File: src/rtl/rs_simple.sv
// Two-entry reservation station for the simple integer FU: holds dispatched ops, wakes operands
// from the CDB by ROB tag, and frees entries on issue. RS_SIMPLE_PERF_EN adds perf counters.
module rs_simple #(
    parameter int unsigned ENTRY_W = 114,
    parameter int unsigned TAG_W   = 4,
    parameter int unsigned DATA_W  = 32
) (
    input  logic               clk,
    input  logic               rst,
    input  logic               flush,
    input  logic               dispatch_valid,
    input  logic [ENTRY_W-1:0] dispatch_inst,
    input  logic [TAG_W-1:0]   dispatch_rob_num,
    output logic               dispatch_ready,
    input  logic               cdb_valid,
    input  logic [TAG_W-1:0]   cdb_tag,
    input  logic [DATA_W-1:0]  cdb_data,
    output logic [ENTRY_W-1:0] rs_simple_0,
    output logic [ENTRY_W-1:0] rs_simple_1,
    output logic [TAG_W-1:0]   rs_simple_0_entry_num,
    output logic [TAG_W-1:0]   rs_simple_1_entry_num,
    output logic               selector,
`ifdef RS_SIMPLE_PERF_EN
    output logic [31:0]        perf_issue_cnt,
    output logic [31:0]        perf_full_cnt,
`endif
    input  logic               simple_0_issue,
    input  logic               simple_1_issue
);

    localparam int unsigned S1_V   = 5;
    localparam int unsigned S1_LSB = S1_V + 1;
    localparam int unsigned S2_V   = S1_LSB + DATA_W;
    localparam int unsigned S2_LSB = S2_V + 1;

    logic [1:0]                busy_q, busy_d;
    logic [1:0][ENTRY_W-1:0]   payload_q, payload_d;
    logic [1:0][TAG_W-1:0]     rob_q, rob_d;
    logic                      sel_q, sel_d;
    logic [1:0]                issue;
    logic [1:0]                freed;
    logic                      ready;
    logic                      accept;
    logic                      target;

    // Replace any pending source whose tag matches a valid broadcast with the broadcast value.
    function automatic logic [ENTRY_W-1:0] wake(input logic [ENTRY_W-1:0] e,
                                                input logic               v,
                                                input logic [TAG_W-1:0]   tag,
                                                input logic [DATA_W-1:0]  data);
        logic [ENTRY_W-1:0] r;
        r = e;
        if (v) begin
            if (!e[S1_V] && (e[S1_LSB +: TAG_W] == tag)) begin
                r[S1_LSB +: DATA_W] = data;
                r[S1_V]             = 1'b1;
            end
            if (!e[S2_V] && (e[S2_LSB +: TAG_W] == tag)) begin
                r[S2_LSB +: DATA_W] = data;
                r[S2_V]             = 1'b1;
            end
        end
        return r;
    endfunction

    // Empty entries must never look ready to the FU.
    function automatic logic [ENTRY_W-1:0] present(input logic [ENTRY_W-1:0] e,
                                                   input logic               b);
        logic [ENTRY_W-1:0] r;
        r = e;
        if (!b) begin
            r[S1_V] = 1'b0;
            r[S2_V] = 1'b0;
        end
        return r;
    endfunction

    assign issue  = {simple_1_issue, simple_0_issue};
    assign freed  = issue & busy_q;
    assign ready  = ~(busy_q[0] & busy_q[1]);
    assign accept = dispatch_valid & ready;
    assign target = busy_q[0];

    always_comb begin
        busy_d    = busy_q;
        payload_d = payload_q;
        rob_d     = rob_q;
        sel_d     = sel_q;
        for (int i = 0; i < 2; i++) begin
            if (busy_q[i]) begin
                payload_d[i] = wake(payload_q[i], cdb_valid, cdb_tag, cdb_data);
            end
            if (freed[i]) begin
                busy_d[i] = 1'b0;
            end
        end
        // Target comes from registered occupancy, so a slot freed this cycle is not reused.
        if (accept) begin
            busy_d[target]    = 1'b1;
            payload_d[target] = wake(dispatch_inst, cdb_valid, cdb_tag, cdb_data);
            rob_d[target]     = dispatch_rob_num;
            sel_d             = target;
        end
    end

    always_ff @(posedge clk) begin
        if (rst || flush) begin
            busy_q    <= '0;
            payload_q <= '0;
            rob_q     <= '0;
            sel_q     <= 1'b0;
        end else begin
            busy_q    <= busy_d;
            payload_q <= payload_d;
            rob_q     <= rob_d;
            sel_q     <= sel_d;
        end
    end

    always_comb begin
        dispatch_ready        = ready;
        rs_simple_0           = present(payload_q[0], busy_q[0]);
        rs_simple_1           = present(payload_q[1], busy_q[1]);
        rs_simple_0_entry_num = rob_q[0];
        rs_simple_1_entry_num = rob_q[1];
        selector              = sel_q;
    end

`ifdef RS_SIMPLE_PERF_EN
    logic [31:0] issue_cnt_q;
    logic [31:0] full_cnt_q;

    // Counters survive flush; only rst clears them.
    always_ff @(posedge clk) begin
        if (rst) begin
            issue_cnt_q <= '0;
            full_cnt_q  <= '0;
        end else begin
            if (!flush) begin
                issue_cnt_q <= issue_cnt_q + {31'b0, freed[0]} + {31'b0, freed[1]};
            end
            if (dispatch_valid && !ready) begin
                full_cnt_q <= full_cnt_q + 32'd1;
            end
        end
    end

    assign perf_issue_cnt = issue_cnt_q;
    assign perf_full_cnt  = full_cnt_q;
`endif

endmodule

File: config.mk
export PLATFORM = asap7
export DESIGN_NAME = rs_simple
export DESIGN_NICKNAME = d
export VERILOG_FILES = /design/src/rtl/rs_simple.sv
export SDC_FILE = /design/constraint.sdc
export NUM_CORES = 1
export LEC_CHECK = 0
export BUFFER_PORTS_ARGS = -buffer_cell BUFx2_ASAP7_75t_R
export CELL_PAD_IN_SITES_DETAIL_PLACEMENT = 1
export CELL_PAD_IN_SITES_GLOBAL_PLACEMENT = 1
export CORE_ASPECT_RATIO = 1.2
export CORE_MARGIN = 0.75
export CORE_UTILIZATION = 38
export CORNER = WC
export CTS_CLUSTER_SIZE = 30
export DETAILED_ROUTE_END_ITERATION = 16
export PLACE_DENSITY = 0.79
export SETUP_SLACK_MARGIN = 20.0
export SYNTH_ARGS = -nofsm -noshare
export SYNTH_HDL_FRONTEND = slang
export SYNTH_SLANG_ARGS = --single-unit
File: constraint.sdc
# times in ps, capacitances in fF
create_clock -name clk -period 390 [get_ports clk]
set_input_delay 39 -clock clk [delete_from_list [all_inputs] [get_ports clk]]
set_output_delay 39 -clock clk [all_outputs]
set_load 5 [all_outputs]
; Word-level counts from Yosys, hierarchy flattened
; Index checks and enable logic that the tools add are counted.
[totals]
output_inout_bits = 238
elab_cells = 61
input_bits = 161
ff_bits = 239
[op_classes]
reduce_logical = 14
mux = 28
eq_ne = 6
magnitude_cmp = 2
n_bitwise = 5
[op_table]
columns = op, n
row1 = $mux W66, 4
row2 = $bwmux W228, 1
row3 = $mux W228, 1
row4 = $mux W33, 6
row5 = $mux W71, 2
row6 = $demux W114 S1, 1
row7 = $mux W114, 1
row8 = $eq A4 B4 Y1, 6
row9 = $bwmux W8, 1
row10 = $logic_and A1 B1 Y1, 7
row11 = $mux W1, 7
row12 = $logic_not A1 Y1, 6
row13 = $demux W4 S1, 1
row14 = $mux W4, 1
row15 = $and A1 B1 Y1, 2
row16 = $and A2 B2 Y2, 1
row17 = $lt A1 B2 Y1 const B, 1
row18 = $mux W2, 1
row19 = $or A2 B2 Y2, 1
row20 = $demux W1 S1, 1
row21 = $ge A1 B1 Y1 const B, 1
row22 = $logic_or A1 B1 Y1, 1
row23 = $not A1 Y1, 1

; Longest topological paths before layout
[depth]
ltp_word = 7
mapped_depth = 9
ltp_nobuf = 5

; Least setup slack after synthesis
; Ideal clock, no wire load.
[synth_timing]
path_type = reg-to-reg
from = reg busy_q[0]
to = reg payload_q (netlist bit rs_simple_0[29])
setup_time_ps = 8.5
arrival_time_ps = 431.3
n_path_buf = 3
period_less_slack_ps = 439.8
setup_slack_ps = -49.8
stages_incl_launch_ff = 9
cell_sequence = DFFHQNx1 BUFx2 INVx1 AND3x1 NAND2x1 BUFx2 AO221x1 OA211x2 BUFx2
[synth_between]
elab_chain_len = 6
[synth_lines]
columns = element, line_no
row1 = from (decl), 36  ; logic [1:0] busy_q, busy_d;
row2 = from (signal assigned), 113  ; busy_q <= busy_d;
row3 = $lt A1 B2 Y1 (implied by the code) / $ge A1 B1 Y1 (equally long branches), 100  ; payload_d[target] = wake(dispatch_inst, cdb_valid, cdb_tag, cdb_data);
row4 = $logic_and A1 B1 Y1 (implied by the code), 100
row5 = $mux W114 (implied by the code), 100
row6 = $demux W114 S1, 100
row7 = $bwmux W228, 100
row8 = $mux W228 (*), 98  ; if (accept) begin
row9 = to (signal assigned), 114  ; payload_q <= payload_d;
row10 = to (decl), 37  ; logic [1:0][ENTRY_W-1:0] payload_q, payload_d;
; Mark *: on every way between the ends. The rest lies on a longest branch, timed or not.
; A chain may end at the register's enable or synchronous reset.

; Worst setup path in the final report
[layout_timing]
from = reg payload_q (netlist bit rs_simple_1[8])
to = reg payload_q (netlist bit rs_simple_1[11])
[layout_between]
elab_chain_len = 7
[layout_lines]
columns = element, line_no
row1 = $eq A4 B4 Y1 (*), 54  ; if (!e[S1_V] && (e[S1_LSB +: TAG_W] == tag)) begin
row2 = $logic_and A1 B1 Y1 (*), 54
row3 = $mux W33 (*), 54
row4 = $mux W66 (*), 53  ; if (v) begin
row5 = $mux W71 (*), 90  ; if (busy_q[i]) begin
row6 = $bwmux W228, 100
row7 = $mux W228 (*), 98
; Marks and branches as above.

==> results by group <==
Power and ir drop
  • Leakage power: 3860 nW
  • Cell Pwr Density: 5360 nW/um2
  • Seq pwr share: 0.433
  • Share of total power in combinational logic: 0.214
  • Int Pwr: 0.00101 W
  • Net Sw Power: between 0.0003 and 0.0004 W
  • Switching share of power: 0.271
  • Overall power: 0.00139 W
  • Clock power share: 0.353
  • Maximum vdd drop: 0.00446 V

Detailed routing
  • Routed wire length: between 7000 and 8000 um
  • Via/cell ratio: 8.17
  • WL/cell: 3.25 um
  • DR WL M4: approximately 900 um
  • Detailed-route DRC error count: 0
  • Wire length on M3: slightly below 4000 um
  • DR vias: 19100
  • Drt pass-1 iters: 6
  • Wl on M2: 2510 um
  • Final antenna-violating net count: 0
  • Initial DRC Count: 602
  • DR top layer: M7

Floorplanning
  • Core ar.: 576 um2
  • # rows: 97
  • Die width: 23.5 um
  • Num ports: about 400
  • Die height: 27.9 um
  • Initial Utilization: 0.383
  • Die ar.: 655 um2

Setup path
  • Reg2reg path depth: 7
  • Reg2Reg Launch Point: rs_simple_1[8]
  • Worst Setup EP: rs_simple_1[11]
  • Setup crit end kind: register
  • CP Launch Point: rs_simple_1[8]
  • Worst R2R Setup Slack: -44 ps
  • Critical path arrival: between 500 and 600 ps
  • Worst path slowest cell: DFFHQNx1
  • Crit Path Class: reg -> reg
  • CP Max Fanout: 12
  • Worst EP required: 492 ps
  • Critical R2R Capture: rs_simple_1[11]
  • CP Cell Sequence: XNOR2x2 -> OR4x1 -> BUFx3 -> NOR2x2 -> BUFx6f -> AO22x2 -> OA31x2
  • Bufs and invs on worst path: 2
  • Max stage delay on crit path: approximately 86 ps
  • Crit. path cell count: 7
  • Startpoint Class: register
  • CP top delay family: simple AND/OR/NAND/NOR gates

Hold path
  • HP Start: dispatch_inst[19]
  • Hold Path Class: in -> reg

Placed design
  • Buffers on Ports: 398
  • Routability Congestion: ~0.56
  • Placed inst area: 227 um2
  • Post-Place Worst Slack: -46.1 ps
  • Dpl hpwl: 4890 um

Synthesis
  • Mapped Cells: 1935
  • Synth unique cells: 34
  • Ys Warns: 1
  • Largest family of logic cells by synthesized area: compound AO/OA/AOI/OAI gates
  • Adder and majority gate portion of the synthesized area: 0
  • Post-Synthesis Cell Area: approximately 220 um2
  • Xor-xnor portion of the synthesized cell area: 0.0124
  • Top cell type by total area after synthesis: DFFHQNx1
  • Mapped Nets: about 2100
  • Top post-synthesis cells by area: DFFHQNx1 (32%), BUFx2 (18%), OA211x2 (11%)
  • Top cell type's share of synthesized area: 0.316
  • Avg Cell Area, Syn: 0.114 um2
  • Simple-gate share of the synthesized area: 0.119
  • Seq/Total Area, Yosys: 0.316
  • Post-synthesis compound-gate area fraction: 0.313
  • Yosys reg bits: around 240

Timing
  • Setup violations, final: 214
  • FMAX: between 2000 and 2500 MHz
  • Fin worst setup slack: -44.3 ps
  • Minimum clock period: 434 ps
  • Unrepaired setup endpoints after global routing: yes
  • Final Hold Fails: 0
  • Layout Skew: slightly below 10 ps
  • Share of the cycle needed by the critical path after routing: 1.11
  • Final slew viol count: 0
  • Actual slew at the worst max-slew pin: 212 ps
  • Rel. slew slack: 0.337

CTS
  • Number of H-tree levels: 1
  • CTS tree: built
  • Deepest clock path buffer count: 3
  • Clock sink count: 239
  • Clock root buffer: BUFx8
  • Clk pin slew, worst setup/hold paths: roughly 23 ps
  • Total CTS buffers: 16
  • Latest clock arrival within the worst-skew pair: 121 ps

Cells and area
  • Most common cell after layout, fill and taps aside: BUFx2
  • Commonest non-fill, non-tap cells in the layout: BUFx2 (604), DFFHQNx1 (237), INVx1 (235), OA211x2 (202), AO21x1 (150)
  • Fin util: 0.449
  • Area of the multi-input gates: between 90 and 100 um2
  • N_diodes: 0
  • Final nets: 2295
  • Fill cells: around 3700
  • Proportion of layout cells with a drive suffix above 1: 0.577
  • Layout area overhead: 17.2%
  • Register Area: 69.7 um2
  • Design area: 259 um2

Global routing
  • First-pass GRT wire length: roughly 11000 um
  • GRT Total Usage: 0.129
  • Vias in the first global route: 17600
  • Largest net degree at the start of global routing: 66
  • Grt total ovfl: 0

Status
  • Failing checks: setup timing
  • Run status: finished with violations

Job
  • Max Cap Violations: 0
==> power by group through the flow <==
stage / Sequential (W) / Combinational (W) / Clock [W]
floorplan: 0.000618 / 0.000200 / 0
global placement: 0.000619 / 0.000243 / 0
detailed placement: 0.000619 / 0.000246 / 0
CTS: 0.000601 / 0.000278 / 0.000491
global route: 0.000601 / 0.000306 / 0.000508
finish: 0.000600 / 0.000296 / 0.000489
==> kinds of logic after synthesis <==
family	Yosys count
XOR/XNOR	17
AND/OR/NAND/NOR	285
flip-flops	239
buffers and inverters	805
AO/OA/AOI/OAI	589
==> repair_timing <==
action | CTS | global route
setup buffers | 9 | 28
hold buffers | 165 | 5
endpoints found under the hold margin | 183 | 5
endpoints found under the setup margin | 219 | 246
cloned | 15 | 12
gates resized for setup | 95 | 103
pin swaps | 60 | 32
==> layout make-up <==
type                       count  share of cell area
sequential                   239               0.270
multi-input combinational    891               0.385
inverter                     241              0.0412
timing repair buffer         745               0.257
clock buffer                  23              0.0246
tap                          194              0.0219
clock inverter                 3             0.00113
==> synthesized netlist by cell type <==
cell,n
AND4x1,66
AO21x1,150
OA211x2,202
NAND2x1,11
BUFx6f,11
NOR2x1,11
BUFx12f,1
OAI21x1,1
AND2x2,37
OA21x2,69
AO33x2,1
XNOR2x2,2
INVx1,241
OR3x1,2
OR5x1,1
AO221x1,63
OA31x2,32
OR2x2,49
AO32x1,33
AND3x1,102
DFFHQNx1,239
BUFx4f,2
OR4x1,2
BUFx3,6
NOR2x2,1
AND5x2,1
AOI22x1,1
NAND3x1,2
BUFx2,544
OA222x2,1
AO22x1,32
AOI21x1,3
OA22x2,1
XOR2x2,15
==> tightest hold or removal path: stages <==
cell and delay, ps:
BUFx2 23, BUFx2 29, AND3x1 23, OA31x2 35
==> layer usage <==
metal,vias up,track usage
M7,-,0.000515
M6,2,0
M5,2,0.0277
M4,266,0.0376
M3,1700,0.283
M2,10400,0.274
M1,6705,-
==> per-stage QoR <==
stage	TNS (ps)	cells	hold WS, ps
global placement	-4243	2085	89.4
global route	-7140	2336	1.09
CTS	-4078	2300	0.0946
floorplan	-1790	1935	59.4
finish	-5361	2336	5.17
detailed placement	-4610	2085	91.1
==> registers in the layout, indices dropped and copies added (netlist names) <==
register               count
rs_simple_1_entry_num      4
rs_simple_0_entry_num      4
rs_simple_0              112
rs_simple_1              112
selector                   1
payload_q                  4
busy_q                     2
==> worst min path at each step <==
stage	endpoint	slack, ps	cells past startpoint
3_3_place_gp	busy_q[1]	89	3
3_5_place_dp	busy_q[1]	91	3
5_1_grt	rs_simple_1[16]	1	4
6_report	rs_simple_1[19]	5	4
2_1_floorplan	payload_q[38]	59	2
4_1_cts	rs_simple_1[19]	0.09	4
Power figures use the tool's default switching activity.
